--- config.mk ---
export PLATFORM = asap7
export DESIGN_NAME = ram_port_arbiter
export DESIGN_NICKNAME = d
export VERILOG_FILES = /design/src/rtl/ram_port_arbiter.sv
export SDC_FILE = /design/constraint.sdc
export NUM_CORES = 1
export LEC_CHECK = 0
export BUFFER_PORTS_ARGS = -buffer_cell BUFx2_ASAP7_75t_R
export CAP_MARGIN = 20
export CORE_MARGIN = 1
export CORE_UTILIZATION = 26
export CORNER = TC
export DETAILED_ROUTE_END_ITERATION = 8
export PLACE_DENSITY = 0.57
export SLEW_MARGIN = 20
export SYNTH_ARGS = -nofsm -noshare
export SYNTH_HDL_FRONTEND = slang
export SYNTH_SLANG_ARGS = --single-unit
--- constraint.sdc ---
# times in ps, capacitances in fF
create_clock -name i_clk -period 387 [get_ports i_clk]
set_input_delay 0 -clock i_clk [delete_from_list [all_inputs] [get_ports i_clk]]
set_output_delay 0 -clock i_clk [all_outputs]
set_load 1 [all_outputs]
--- src/rtl/ram_port_arbiter.sv ---
// Two-requester arbiter for the single-port data RAM: each access is a fixed-length
// transaction, with round-robin or fixed priority, locked bursts and a lock limit.
module ram_port_arbiter #(
    parameter int unsigned ADDR_W        = 5,
    parameter int unsigned DATA_W        = 8,
    parameter int unsigned ACC_CYC       = 2,
    parameter int unsigned PRIORITY_MODE = 0,
    parameter int unsigned MAX_LOCK      = 4
) (
    input  logic              i_clk,
    input  logic              i_rst_n,
    input  logic              i_req0,
    input  logic              i_req1,
    input  logic              i_lock0,
    input  logic              i_lock1,
    input  logic              i_we0,
    input  logic              i_we1,
    input  logic [ADDR_W-1:0] i_addr0,
    input  logic [ADDR_W-1:0] i_addr1,
    input  logic [DATA_W-1:0] i_wdata0,
    input  logic [DATA_W-1:0] i_wdata1,
    output logic              o_gnt0,
    output logic              o_gnt1,
    output logic              o_ack0,
    output logic              o_ack1,
    output logic [DATA_W-1:0] o_rdata0,
    output logic [DATA_W-1:0] o_rdata1,
    output logic              o_ram_cs,
    output logic              o_ram_oe,
    output logic              o_ram_we,
    output logic [ADDR_W-1:0] o_ram_addr,
    output logic [DATA_W-1:0] o_ram_wdata,
    input  logic [DATA_W-1:0] i_ram_rdata,
    output logic              o_busy
);

    localparam int unsigned     CNT_W    = 4;
    localparam logic [CNT_W-1:0] LAST_CYC = CNT_W'(ACC_CYC - 1);
    localparam logic [CNT_W-1:0] LOCK_MAX = CNT_W'(MAX_LOCK);
    localparam logic            WE_FIRST = (LAST_CYC == '0);

    typedef enum logic [1:0] {
        ST_IDLE,
        ST_ACCESS,
        ST_DONE
    } state_t;

    state_t              r_state, w_state_nxt;
    logic [CNT_W-1:0]    r_cyc, w_cyc_nxt, w_cyc_inc;
    logic [CNT_W-1:0]    r_lock_cnt, w_lock_nxt;
    logic                r_last, w_last_nxt;     // 1: R1 was granted last
    logic                r_force, w_force_nxt;   // loser of a forced lock release wins the next tie
    logic                r_owner, w_owner_nxt;   // 1: R1 owns the transaction
    logic                r_we, w_we_nxt;
    logic [ADDR_W-1:0]   r_addr, w_addr_nxt;
    logic [DATA_W-1:0]   r_wdata, w_wdata_nxt;
    logic [1:0]          r_gnt, w_gnt_nxt;
    logic [1:0]          r_ack, w_ack_nxt;
    logic [DATA_W-1:0]   r_rdata0, w_rdata0_nxt;
    logic [DATA_W-1:0]   r_rdata1, w_rdata1_nxt;
    logic                r_ram_cs, w_ram_cs_nxt;
    logic                r_ram_oe, w_ram_oe_nxt;
    logic                r_ram_we, w_ram_we_nxt;
    logic                r_busy, w_busy_nxt;

    logic                w_pick1;
    logic                w_sel_we, w_own_we, w_own_req, w_own_lock, w_oth_req, w_lock_ok;
    logic [ADDR_W-1:0]   w_sel_addr, w_own_addr;
    logic [DATA_W-1:0]   w_sel_wdata, w_own_wdata;

    // Tie goes to the requester not granted last, unless fixed priority with no pending forced release.
    assign w_pick1 = (i_req0 && i_req1) ? (((PRIORITY_MODE == 0) || r_force) ? ~r_last : 1'b0)
                                        : i_req1;

    assign w_sel_we    = w_pick1 ? i_we1    : i_we0;
    assign w_sel_addr  = w_pick1 ? i_addr1  : i_addr0;
    assign w_sel_wdata = w_pick1 ? i_wdata1 : i_wdata0;

    assign w_own_we    = r_owner ? i_we1    : i_we0;
    assign w_own_addr  = r_owner ? i_addr1  : i_addr0;
    assign w_own_wdata = r_owner ? i_wdata1 : i_wdata0;
    assign w_own_req   = r_owner ? i_req1   : i_req0;
    assign w_own_lock  = r_owner ? i_lock1  : i_lock0;
    assign w_oth_req   = r_owner ? i_req0   : i_req1;
    assign w_lock_ok   = w_own_lock && w_own_req && ((r_lock_cnt < LOCK_MAX) || !w_oth_req);
    assign w_cyc_inc   = r_cyc + CNT_W'(1);

    // Next-state and next-output logic
    always_comb begin
        w_state_nxt  = r_state;
        w_cyc_nxt    = r_cyc;
        w_lock_nxt   = r_lock_cnt;
        w_last_nxt   = r_last;
        w_force_nxt  = r_force;
        w_owner_nxt  = r_owner;
        w_we_nxt     = r_we;
        w_addr_nxt   = r_addr;
        w_wdata_nxt  = r_wdata;
        w_gnt_nxt    = r_gnt;
        w_ack_nxt    = 2'b00;
        w_rdata0_nxt = r_rdata0;
        w_rdata1_nxt = r_rdata1;
        w_ram_cs_nxt = 1'b0;
        w_ram_oe_nxt = 1'b0;
        w_ram_we_nxt = 1'b0;

        case (r_state)
            ST_IDLE: begin
                if (i_req0 || i_req1) begin
                    w_state_nxt  = ST_ACCESS;
                    w_cyc_nxt    = '0;
                    w_owner_nxt  = w_pick1;
                    w_we_nxt     = w_sel_we;
                    w_addr_nxt   = w_sel_addr;
                    w_wdata_nxt  = w_sel_wdata;
                    w_gnt_nxt    = w_pick1 ? 2'b10 : 2'b01;
                    w_force_nxt  = 1'b0;
                    w_ram_cs_nxt = 1'b1;
                    w_ram_oe_nxt = !w_sel_we;
                    w_ram_we_nxt = w_sel_we && WE_FIRST;
                end
            end
            ST_ACCESS: begin
                if (r_cyc == LAST_CYC) begin
                    w_state_nxt = ST_DONE;
                    w_ack_nxt   = r_owner ? 2'b10 : 2'b01;
                    if (!r_we) begin
                        if (r_owner) w_rdata1_nxt = i_ram_rdata;
                        else         w_rdata0_nxt = i_ram_rdata;
                    end
                end else begin
                    w_cyc_nxt    = w_cyc_inc;
                    w_ram_cs_nxt = 1'b1;
                    w_ram_oe_nxt = !r_we;
                    w_ram_we_nxt = r_we && (w_cyc_inc == LAST_CYC);
                end
            end
            ST_DONE: begin
                if (w_lock_ok) begin
                    w_state_nxt  = ST_ACCESS;
                    w_cyc_nxt    = '0;
                    w_we_nxt     = w_own_we;
                    w_addr_nxt   = w_own_addr;
                    w_wdata_nxt  = w_own_wdata;
                    w_ram_cs_nxt = 1'b1;
                    w_ram_oe_nxt = !w_own_we;
                    w_ram_we_nxt = w_own_we && WE_FIRST;
                    if (r_lock_cnt < LOCK_MAX) w_lock_nxt = r_lock_cnt + CNT_W'(1);
                end else begin
                    w_state_nxt = ST_IDLE;
                    w_gnt_nxt   = 2'b00;
                    w_lock_nxt  = '0;
                    w_last_nxt  = r_owner;
                    w_force_nxt = w_own_lock && w_own_req;
                end
            end
            default: begin
                w_state_nxt = ST_IDLE;
                w_gnt_nxt   = 2'b00;
            end
        endcase

        w_busy_nxt = (w_state_nxt != ST_IDLE);
    end

    // State and registered outputs
    always_ff @(posedge i_clk or negedge i_rst_n) begin
        if (!i_rst_n) begin
            r_state    <= ST_IDLE;
            r_cyc      <= '0;
            r_lock_cnt <= '0;
            r_last     <= 1'b1;
            r_force    <= 1'b0;
            r_owner    <= 1'b0;
            r_we       <= 1'b0;
            r_addr     <= '0;
            r_wdata    <= '0;
            r_gnt      <= 2'b00;
            r_ack      <= 2'b00;
            r_rdata0   <= '0;
            r_rdata1   <= '0;
            r_ram_cs   <= 1'b0;
            r_ram_oe   <= 1'b0;
            r_ram_we   <= 1'b0;
            r_busy     <= 1'b0;
        end else begin
            r_state    <= w_state_nxt;
            r_cyc      <= w_cyc_nxt;
            r_lock_cnt <= w_lock_nxt;
            r_last     <= w_last_nxt;
            r_force    <= w_force_nxt;
            r_owner    <= w_owner_nxt;
            r_we       <= w_we_nxt;
            r_addr     <= w_addr_nxt;
            r_wdata    <= w_wdata_nxt;
            r_gnt      <= w_gnt_nxt;
            r_ack      <= w_ack_nxt;
            r_rdata0   <= w_rdata0_nxt;
            r_rdata1   <= w_rdata1_nxt;
            r_ram_cs   <= w_ram_cs_nxt;
            r_ram_oe   <= w_ram_oe_nxt;
            r_ram_we   <= w_ram_we_nxt;
            r_busy     <= w_busy_nxt;
        end
    end

    assign o_gnt0      = r_gnt[0];
    assign o_gnt1      = r_gnt[1];
    assign o_ack0      = r_ack[0];
    assign o_ack1      = r_ack[1];
    assign o_rdata0    = r_rdata0;
    assign o_rdata1    = r_rdata1;
    assign o_ram_cs    = r_ram_cs;
    assign o_ram_oe    = r_ram_oe;
    assign o_ram_we    = r_ram_we;
    assign o_ram_addr  = r_addr;
    assign o_ram_wdata = r_wdata;
    assign o_busy      = r_busy;

endmodule

**Word level (Yosys, flattened, before mapping)**

Cells that the tools add are included.

- Flip-flop bits (word level): 50
- Input bits: 42

- $add $sub $neg: 2
- $lt $le $gt $ge: 1
- Equal/unequal tests: 9
- Multiplexer cells: 46
- Bitwise gates (word level): 5
- Reduce and logical (&&, ||, !) cells: 22

Operators by type and width:

| cell | count |
|---|---|
| $mux W8 | 4 |
| $mux W4 | 5 |
| $mux W5 | 4 |
| $mux W1 | 17 |
| $mux W2 | 8 |
| $pmux W8 S2 | 1 |
| $pmux W2 S3 | 2 |
| $pmux W4 S3 | 1 |
| $reduce_and A4 Y1 | 3 |
| $pmux W5 S2 | 1 |
| $add A4 B1 Y4 const B | 2 |
| $eq A4 B1 Y1 const B | 2 |
| $ne A2 B2 Y1 const B | 4 |
| $pmux W1 S3 | 2 |
| $reduce_and A2 Y1 | 3 |
| $reduce_and A3 Y1 | 2 |
| $not A1 Y1 | 5 |
| $logic_and A1 B1 Y1 | 4 |
| $logic_not A1 Y1 | 4 |
| $lt A4 B3 Y1 const B | 1 |
| $reduce_bool A2 Y1 | 2 |
| $reduce_bool A3 Y1 | 1 |
| $eq A2 B1 Y1 const B | 1 |
| $eq A2 B2 Y1 const B | 1 |
| other kinds (4) | 5 |

**Logic depth before layout (Yosys ltp)**

Gate-level depths: netlist (run 1).

- Depth after elaboration: 7
- Mapped depth: 8
- Mapped depth without buffers: 5

**Worst setup path before layout (run 1)**

OpenSTA, ideal clock, no wires.

- Path kind: register to register
- Start point: reg r_owner
- End point: reg r_cyc[3]
- Data arrival time: 272.3 ps
- Data required time: 359.5 ps
- Path slack: 87.2 ps
- Stages on the path, launching flop included: 8
- Buffers on the path: 2
- Clock period less this slack: 299.8 ps
- Path through: DFFASRHQNx1 > AND2x2 > AO32x1 > OA211x2 > BUFx6f > OR3x1 > BUFx6f > OAI22x1

- Cells in the longest elaborated chain, start to end: 6
- Elaborated cells between the ends (all ways): 9

RTL lines:

| item | line | text |
|---|---|---|
| from (decl) | 53 | `logic r_owner, w_owner_nxt;` |
| from (signal assigned) | 192 | `r_owner <= w_owner_nxt;` |
| $mux W1 | 84 | `assign w_oth_req = r_owner ? i_req0 : i_req1;` |
| $logic_not A1 Y1 | 85 | `assign w_lock_ok = w_own_lock && w_own_req && ((r_lock_cnt < LOCK_MAX) \|\| !w_oth_req);` |
| $logic_or A1 B1 Y1 | 85 |  |
| $logic_and A1 B1 Y1 * | 85 |  |
| $ne A2 B2 Y1 (no source line) * | - |  |
| $reduce_and A4 Y1 (no source line) * | - |  |
| to (signal assigned) | 188 | `r_cyc <= w_cyc_nxt;` |
| to (decl) | 49 | `logic [CNT_W-1:0] r_cyc, w_cyc_nxt, w_cyc_inc;` |

Mark *: on every way between the ends. The rest lies on a longest branch, timed or not.
A chain may end at the register's enable or synchronous reset.

**Worst setup path in the final report (run 1)**

- Start point: reg r_state[0]
- End point: reg r_rdata1[6] (netlist: o_rdata1[6])

- Cells in the longest elaborated chain, start to end: 2

RTL lines:

| item | line | text |
|---|---|---|
| from (decl) | 48 | `state_t r_state, w_state_nxt;` |
| from (signal assigned) | 187 | `r_state <= w_state_nxt;` |
| $eq A2 B1 Y1 | 107 | `case (r_state)` |
| $reduce_and A4 Y1 (no source line) | - |  |
| to (signal assigned) | 199 | `r_rdata1 <= w_rdata1_nxt;` |
| to (decl) | 60 | `logic [DATA_W-1:0] r_rdata1, w_rdata1_nxt;` |

Every way passes these cells.

==> results.cfg, run 1 <==
[drt]
wl_per_cell_um = 1.51
drtAntennaViolNets = 0
wl_m2_um = 318
drc = 0
wl_m3_um = 430
firstDrtPassIters = 3
via_per_inst = 5.47
dr_wl_m4_um = 74
drt_iter0_markers = 61
top_layer = M5
vias = 3077
wl_um = 848

[timing]
slew_headroom_pct = 29.3
hold_viol_final = 0
timing.final.crit_period_ps = 332
finClkSkew_ps = 4.26
setup_ws_ps = 55.1
tns_ps = 0
slew_violations = 0
worst_pin_slew_ps = 226
rsz0062_at_grt = no
final.period_utilization_pct = 85.8
setup_violations = 0
timing.hold.ws_ps = 4.24
max_freq_mhz = 3010

[cts]
cts_tree = built
cts_setup_buffers = 0
cts_made_buffers = 5
insertion_delay_ps = 58
clockBufferDepth = 2
cts_max_level = 2
clkSinkCount = 49
cts_root_buf = BUFx4
clkTransAtPathRegs_ps = 28

[critical_path]
cp.required_ps = 430
worstSetupPathType = flop to flop
worstSetupEndpointType = flop
reg2reg_depth = 5
cp.arrival_ps = 375
critPathMaxFanout = 16
start_kind = flop
slowest_stage = DFFASRHQNx1
max_stage_delay_ps = 92
path_cells = INVx3 -> AND5x2 -> AND3x1 -> AO21x2 -> BUFx2

[cells_and_area]
fin_nets = 516
finish.utilization_pct = 37.4
drive_above_1_share_pct = 45.3
antennaDiodeCount = 0
layout_commonest_cell = BUFx2
multi_input_comb_area_um2 = 15.0
mostFrequentLayoutCells = 160 x BUFx2, 50 x INVx1, 49 x DFFASRHQNx1, 49 x TIEHIx1, 30 x AO21x1
fillers = 709
regArea_um2 = 18.6
syn2layout_area_growth_pct = 41.3

[grt]
grtUsageTotal_pct = 5.42
grt_max_degree = 50
grt_pass1_wl_mm = 1.40
grt.overflow.total = 0
grt_pass1_vias = 3075

[pwr]
p_per_area_nw_per_um2 = 14800
ir_drop_uv = 2930
power.leakage_nw = 36.3

[placement]
io_buffers = 78
dp.final_hpwl_um = 608
dp_slack_ps = 59.1
gp_congestion = 0.559

[min_path]
whs_path_depth = 4
hold_class = input port to flop

[floorplan]
ios = 79
die_h_um = 14.1
initial_core_util_pct = 26.5
die_w_um = 14.1
core_area_um2 = 143
rows = 44
dieArea_um2 = 198

[logic_synthesis]
syn_area_um2 = 37.9
synthArstFlopShare_pct = 100
synth_warnings = 1
synth.distinct_cells = 31
syn_inst = 273
synth.avg_cell_area_um2 = 0.139
synth-main-ff-cell = DFFASRHQNx1
yosys.area.top_type = DFFASRHQNx1
netlist.area_leader.share_pct = 49.0
ys_top_cells_by_area = DFFASRHQNx1 49%, AO21x1 6.9%, INVx1 5.8%, OA21x2 5.1%, OR3x1 4.6%
ys_seq_area_share_pct = 49.0
synth_seq_cells = 49

[run_status]
status = finished clean

[run]
cap_violations = 0
routing by layer:
layer	track usage, %	up-vias
M7	0	-
M6	0	0
M5	1.29	0
M4	2.19	39
M3	11.5	151
M2	11.4	1648
M1	-	1239
critical path, delay by kind of cell (launching register included):
kind,cells,cell delay (ps)
simple gates,2,130
compound gates,1,43
buf+inv,2,44
flops,1,92
metrics by stage:
| stage | area [um^2] | std cells | power (W) |
|---|---|---|---|
| final | 53.5 | 563 | 0.000792 |
| after global routing | 53.5 | 563 | 0.000827 |
| after CTS | 53.5 | 562 | 0.000797 |
| after detailed placement | 46.6 | 474 | 0.000667 |
| after global placement | 46.6 | 474 | 0.000664 |
| after floorplan | 40.0 | 321 | 0.000591 |
area by class of cell:
type | instances | share of cell area (%)
timing repair buffer | 163 | 22.3
tap | 88 | 4.79
tie | 49 | 4.00
sequential | 49 | 34.7
inverter | 52 | 4.33
clock buffer | 8 | 1.85
multi-input combinational | 154 | 28.0
cell usage after synthesis (3+ instances only):
cell type and n:
BUFx4f 3, OA21x2 19, INVx1 50, AND3x1 18
OAI21x1 5, AND2x2 11, AO21x1 30, AOI21x1 4
AO32x1 4, NAND2x1 6, AO21x2 3, BUFx6f 8
BUFx2 6, NOR2x1 18, AND4x1 3, OR3x1 20
DFFASRHQNx1 49
sequential cells by signal, indices dropped and copies added, names as in the netlist:
signal and count:
r_owner 1, o_ram_addr 5, r_ack 2, o_ram_oe 1, o_rdata0 8, r_gnt 2
r_state 2, o_rdata1 8, o_ram_wdata 8, o_busy 1, r_cyc 4, r_we 1
o_ram_we 1, r_lock_cnt 4, r_last 1
worst paths after layout:
kind / startpoint / end / slack [ps]
setup / recovery: r_state[0] / o_rdata1[6] / 55
hold / removal: i_lock1 / r_lock_cnt[0] / 4
setup reg to reg: r_state[0] / o_rdata1[6] / 55
hold reg to reg: r_lock_cnt[3] / r_lock_cnt[3] / 55
max in group asynchronous: i_rst_n / r_last / 289
min in group asynchronous: i_rst_n / r_lock_cnt[1] / 10
cells by family (layout without fill, tap and decap cells):
group           count (synthesis)  count (layout)  share of synthesized area (%)
simple gates                   82              82                           20.0
xor+xnor                        2               2                          0.847
flops                          49              49                           49.0
compound gates                 70              70                           18.7
buf+inv                        69             223                           11.3
other cells                     1              49                          0.115
timing repair:
item | 4_1_cts | 5_1_grt
gates resized for setup | 0 | 0
hold endpoints to repair | 83 | 2
setup endpoints to repair | 0 | 0
hold buffers | 80 | 1
power breakdown:
part           switching, W   total, W  internal, W
clock             0.0000469  0.0000945    0.0000476
combinational      0.000188   0.000413     0.000226
sequential        0.0000477   0.000284     0.000236
total              0.000282   0.000792     0.000510
Power figures use the tool's default switching activity.
==> inputs of run 2 (changes only) <==
--- a/config.mk
+++ b/config.mk
@@ -7,9 +7,9 @@
 export LEC_CHECK = 0
 export BUFFER_PORTS_ARGS = -buffer_cell BUFx2_ASAP7_75t_R
 export CAP_MARGIN = 20
-export CORE_MARGIN = 1
 export CORE_UTILIZATION = 26
 export CORNER = TC
+export CTS_BUF_LIST = BUFx8_ASAP7_75t_R
 export DETAILED_ROUTE_END_ITERATION = 8
 export PLACE_DENSITY = 0.57
 export SLEW_MARGIN = 20
==> results.cfg, run 2 (synthesis gave the netlist of run 1 again) <==
[run_status]
status = finished clean

[timing]
final.period_utilization_pct = 84.4
worst_pin_slew_ps = 226
timing.final.crit_period_ps = 327
hold_viol_final = 0
tns_ps = 0
finClkSkew_ps = 3.04
setup_violations = 0
slew_headroom_pct = 29.3
rsz0062_at_grt = no
slew_violations = 0
max_freq_mhz = 3060

[cells_and_area]
drive_above_1_share_pct = 39.0
mostFrequentLayoutCells = 112 x BUFx2, 51 x INVx1, 49 x DFFASRHQNx1, 49 x TIEHIx1, 30 x AO21x1
layout_commonest_cell = BUFx2
fin_nets = 469
multi_input_comb_area_um2 = 15.0
fillers = 705
syn2layout_area_growth_pct = 32.4
antennaDiodeCount = 0
finish.utilization_pct = 35.0
regArea_um2 = 18.6

[placement]
gp_congestion = 0.559
io_buffers = 78
dp.final_hpwl_um = 608

[pwr]
power.leakage_nw = 33.0
ir_drop_uv = 3000
finalPower_w = 0.000762
p_per_area_nw_per_um2 = 15200

[run]
cap_violations = 0

[drt]
wl_per_cell_um = 1.58
drc = 0
firstDrtPassIters = 3
vias = 2862
drtAntennaViolNets = 0
via_per_inst = 5.55
drt_iter0_markers = 113
wl_um = 815

[grt]
grtUsageTotal_pct = 5.18
grt_max_degree = 50
grt_pass1_vias = 2848
grt_pass1_wl_mm = 1.32
grt.overflow.total = 0

[critical_path]
worstSetupPathType = flop to flop
path_cells = AND2x2 -> AO32x1 -> OA211x2 -> OR3x1 -> OAI22x1
cp.required_ps = 416
critPathMaxFanout = 19
worstSetupEndpointType = flop
start_kind = flop
slowest_stage = DFFASRHQNx1
cp.arrival_ps = 355
max_stage_delay_ps = 86

[cts]
clockBufferDepth = 2
clkTransAtPathRegs_ps = 18
clkSinkCount = 49
cts_root_buf = BUFx8
cts_max_level = 2
cts_tree = built
insertion_delay_ps = 49
cts_made_buffers = 5

[floorplan]
initial_core_util_pct = 26.5
core_area_um2 = 143
die_w_um = 14.1
rows = 44
dieArea_um2 = 198
ios = 79
die_h_um = 14.1

[min_path]
hold_class = input port to flop
-- run 2: report_power, final --
part	switching [W]	total (W)	internal, W
Sequential	0.0000477	0.000285	0.000238
Combinational	0.000180	0.000383	0.000203
Clock	0.0000481	0.0000940	0.0000460
-- run 2: worst max-delay path, delay by kind of cell (launching register included) --
family,cells,cell delay [ps]
simple gates,2,93
flops,1,86
compound gates,3,125
-- run 2: timing repair --
| item | in CTS | in global routing |
|---|---|---|
| endpoints found under the hold margin | 56 | 0 |
| resized for setup | 0 | 0 |
| setup buffers | 0 | 0 |
| hold buffers | 34 | 0 |
-- run 2: stage by stage --
stage,area [um^2],std cells,setup slack (ps),hold WS (ps)
after detailed placement,46.6,474,59.1,26.3
after global routing,50.1,516,49.6,0.917
after CTS,50.1,516,59.1,0.148
final,50.1,516,60.5,1.86
after floorplan,40.0,321,87.2,-26.7
after global placement,46.6,474,64.8,27.0
-- run 2: area by class of cell --
| type | count | area share, % |
|---|---|---|
| Multi-Input combinational cell | 154 | 29.9 |
| Timing Repair Buffer | 116 | 17.0 |
| Sequential cell | 49 | 37.0 |
| Inverter | 52 | 4.62 |
| Tie cell | 49 | 4.27 |
| Tap cell | 88 | 5.12 |
| Clock buffer | 5 | 1.74 |
| Clock inverter | 3 | 0.320 |
-- run 2: per-layer routing --
layer,part of all wire (%),GRT usage (%),vias up,wire [um]
M7,0,0,-,0
M6,0,0,0,0
M5,2.8,1.39,0,23
M4,9.2,2.23,37,75
M3,49,10.5,156,398
M2,39,11.1,1524,318
M1,-,-,1145,-
-- run 2: final timing paths --
check | start | end | slack [ps] | depth (start not counted)
worst max-delay path | r_owner | r_cyc[3] | 60 | 5
worst min-delay path | i_ram_rdata[4] | o_rdata0[4] | 2 | 5
worst max register to register | r_owner | r_cyc[3] | 60 | 5
worst min register to register | r_lock_cnt[3] | r_lock_cnt[3] | 55 | 1
max in group asynchronous | i_rst_n | r_last | 295 | 2
min in group asynchronous | i_rst_n | r_lock_cnt[1] | 4 | 2
==> inputs of run 3 (changes only) <==
--- a/config.mk
+++ b/config.mk
@@ -5,13 +5,14 @@
 export SDC_FILE = /design/constraint.sdc
 export NUM_CORES = 1
 export LEC_CHECK = 0
+export ABC_AREA = 1
 export BUFFER_PORTS_ARGS = -buffer_cell BUFx2_ASAP7_75t_R
 export CAP_MARGIN = 20
 export CORE_UTILIZATION = 26
 export CORNER = TC
 export CTS_BUF_LIST = BUFx8_ASAP7_75t_R
 export DETAILED_ROUTE_END_ITERATION = 8
-export PLACE_DENSITY = 0.57
+export PLACE_DENSITY = 0.56
 export SLEW_MARGIN = 20
 export SYNTH_ARGS = -nofsm -noshare
 export SYNTH_HDL_FRONTEND = slang
==> constraint.sdc (replaced) <==
# times in ps, capacitances in fF
create_clock -name i_clk -period 315 [get_ports i_clk]
set_input_delay 0 -clock i_clk [delete_from_list [all_inputs] [get_ports i_clk]]
set_output_delay 0 -clock i_clk [all_outputs]
set_load 1 [all_outputs]
==> results.cfg, run 3 <==
[logic_synthesis]
synth_warnings = 1
synth-main-ff-cell = DFFASRHQNx1
ys_seq_area_share_pct = 41.3
synth_adder_area_share_pct = 0
synth.distinct_cells = 27
yosysMostFrequentCell = OAI21x1
synth-compound-area-share_pct = 27.0
synthArstFlopShare_pct = 100
netlist.area_leader.share_pct = 41.3
synth_commonest_cells = 67 x OAI21x1, 62 x INVx1, 58 x NAND2x1, 49 x DFFASRHQNx1, 29 x NOR2x1
synth_comb_area_leader = compound AO/OA/AOI/OAI gates
syn_area_um2 = 45.0
synthXorXnorAreaFrac_pct = 0
synth_seq_cells = 49
synth.avg_cell_area_um2 = 0.129
yosys.area.top_type = DFFASRHQNx1
synth-simple-area-share_pct = 22.0
ys_top_cells_by_area = DFFASRHQNx1 41%, OAI21x1 17%, NAND2x1 11%, INVx1 6.0%, NOR2x1 5.6%
syn_inst = 348

[critical_path]
reg2reg_depth = 8
critPathMaxFanout = 15
cp.arrival_ps = 325
cp.required_ps = 344
worstSetupEndpointType = flop
start_kind = flop
worstSetupPathType = flop to flop

[placement]
gp_congestion = 0.527
dp.final_hpwl_um = 757
io_buffers = 78

[timing]
slew_violations = 0
timing.final.crit_period_ps = 296
final.period_utilization_pct = 93.8
hold_viol_final = 0
rsz0062_at_grt = no
finClkSkew_ps = 3.14
worst_pin_slew_ps = 153
tns_ps = 0
timing.hold.ws_ps = 1.28
slew_headroom_pct = 52.1
max_freq_mhz = 3380
setup_violations = 0

[cts]
clkSinkCount = 49
cts_root_buf = BUFx8
cts_tree = built
clkTransAtPathRegs_ps = 18
cts_max_level = 2
cts_setup_buffers = 0
cts_made_buffers = 5
clockBufferDepth = 2
insertion_delay_ps = 50
cts.repair.resized = 0

[cells_and_area]
fin_nets = 568
drive_above_1_share_pct = 33.2
antennaDiodeCount = 0
syn2layout_area_growth_pct = 33.4
layout_commonest_cell = BUFx2
fillers = 886
mostFrequentLayoutCells = 127 x BUFx2, 67 x OAI21x1, 65 x INVx1

[pwr]
power.leakage_nw = 39.0
finalPower_w = 0.00114
p_int_w = 0.000633
combPwrFrac_pct = 59.0
seqPwrFrac_pct = 31.0
swShare_pct = 44.5
p_per_area_nw_per_um2 = 19000
power.clock.fraction_pct = 10.0
ir_drop_uv = 4280
p_switching_w = 0.000508

[grt]
grt_max_degree = 35
grtUsageTotal_pct = 5.40
grt.overflow.total = 0
grt_pass1_vias = 3448
grt_pass1_wl_mm = 1.60

[drt]
drc = 0
drt_iter0_markers = 37
wl_um = 984
firstDrtPassIters = 3
vias = 3465
wl_per_cell_um = 1.58
drtAntennaViolNets = 0
via_per_inst = 5.56

[floorplan]
initial_core_util_pct = 26.4
ios = 79
die_w_um = 15.1
dieArea_um2 = 229
die_h_um = 15.1
core_area_um2 = 170
rows = 48

[run_status]
status = finished clean

[run]
cap_violations = 0

[min_path]
whs_path_depth = 5
hold_class = input port to flop
[run 3: cell types whose count changed after synthesis, moves of 11 or more]
cell / previous run / this run
OAI21x1: 5 / 67
INVx1: 50 / 62
NOR2x1: 18 / 29
AND3x1: 18 / 1
OR3x1: 20 / 1
NAND2x1: 6 / 58
[run 3: repair_timing]
item	CTS	global route
hold buffers	49	0
endpoints found under the setup margin	0	0
endpoints found under the hold margin	66	0
[run 3: per-layer routing]
metal / up-vias / track usage (%) / wire [um]
M5: 0 / 2.57 / 68
M3: 136 / 11.2 / 490
M2: 1870 / 11.2 / 369
M4: 67 / 1.35 / 56
M6: 0 / 0 / 0
M1: 1392 / - / -
M7: - / 0 / 0
[run 3: critical path: stages (launching register included)]
cell and delay, ps:
DFFASRHQNx1 86, BUFx6f 40, OAI21x1 17, NAND2x1 19, NOR2x2 19, AOI21x1 20, BUFx3 34, NAND2x1 19
OAI21x1 15
[run 3: logic make-up after synthesis]
family          Yosys count
compound gates          111
flops                    49
simple gates            105
buf+inv                  82
other cells               1
[run 3: area by class of cell]
type	count	area (um^2)	area share, %
repair buffers	136	10.2	17.0
well taps	96	2.80	4.67
inverters	69	3.21	5.35
clock buffers	5	0.875	1.46
flip-flops and latches	49	18.6	31.0
multi-input cells	216	22.0	36.7
clock inverters	3	0.131	0.219
tie cells	49	2.14	3.57
[run 3: stage by stage]
stage,instances,area [um^2],utilization (%),setup WS [ps]
CTS,623,60.0,35.3,21.7
finish,623,60.0,35.3,19.4
global placement,566,55.4,32.6,26.2
floorplan,396,47.0,-,45.7
global route,623,60.0,35.3,5.52
detailed placement,566,55.4,32.6,19.8
[run 3: path summary, 6_finish.rpt]
| check | start | endpoint | slack [ps] |
|---|---|---|---|
| min | i_we0 | o_ram_oe | 1 |
| max reg2reg | r_owner | r_cyc[0] | 19 |
| max in group asynchronous | i_rst_n | r_cyc[2] | 234 |
| min reg2reg | r_gnt[0] | r_gnt[0] | 57 |
| min in group asynchronous | i_rst_n | r_last | 8 |
| max | r_owner | r_cyc[0] | 19 |
[run 3: power groups by stage]
stage                     Combinational (W)  Sequential (W)  Clock (W)
after CTS                          0.000681        0.000355   0.000117
final                              0.000673        0.000354   0.000114
after global routing               0.000716        0.000359   0.000124
after global placement             0.000647        0.000359          0
after detailed placement           0.000654        0.000359          0
after floorplan                    0.000511        0.000352          0
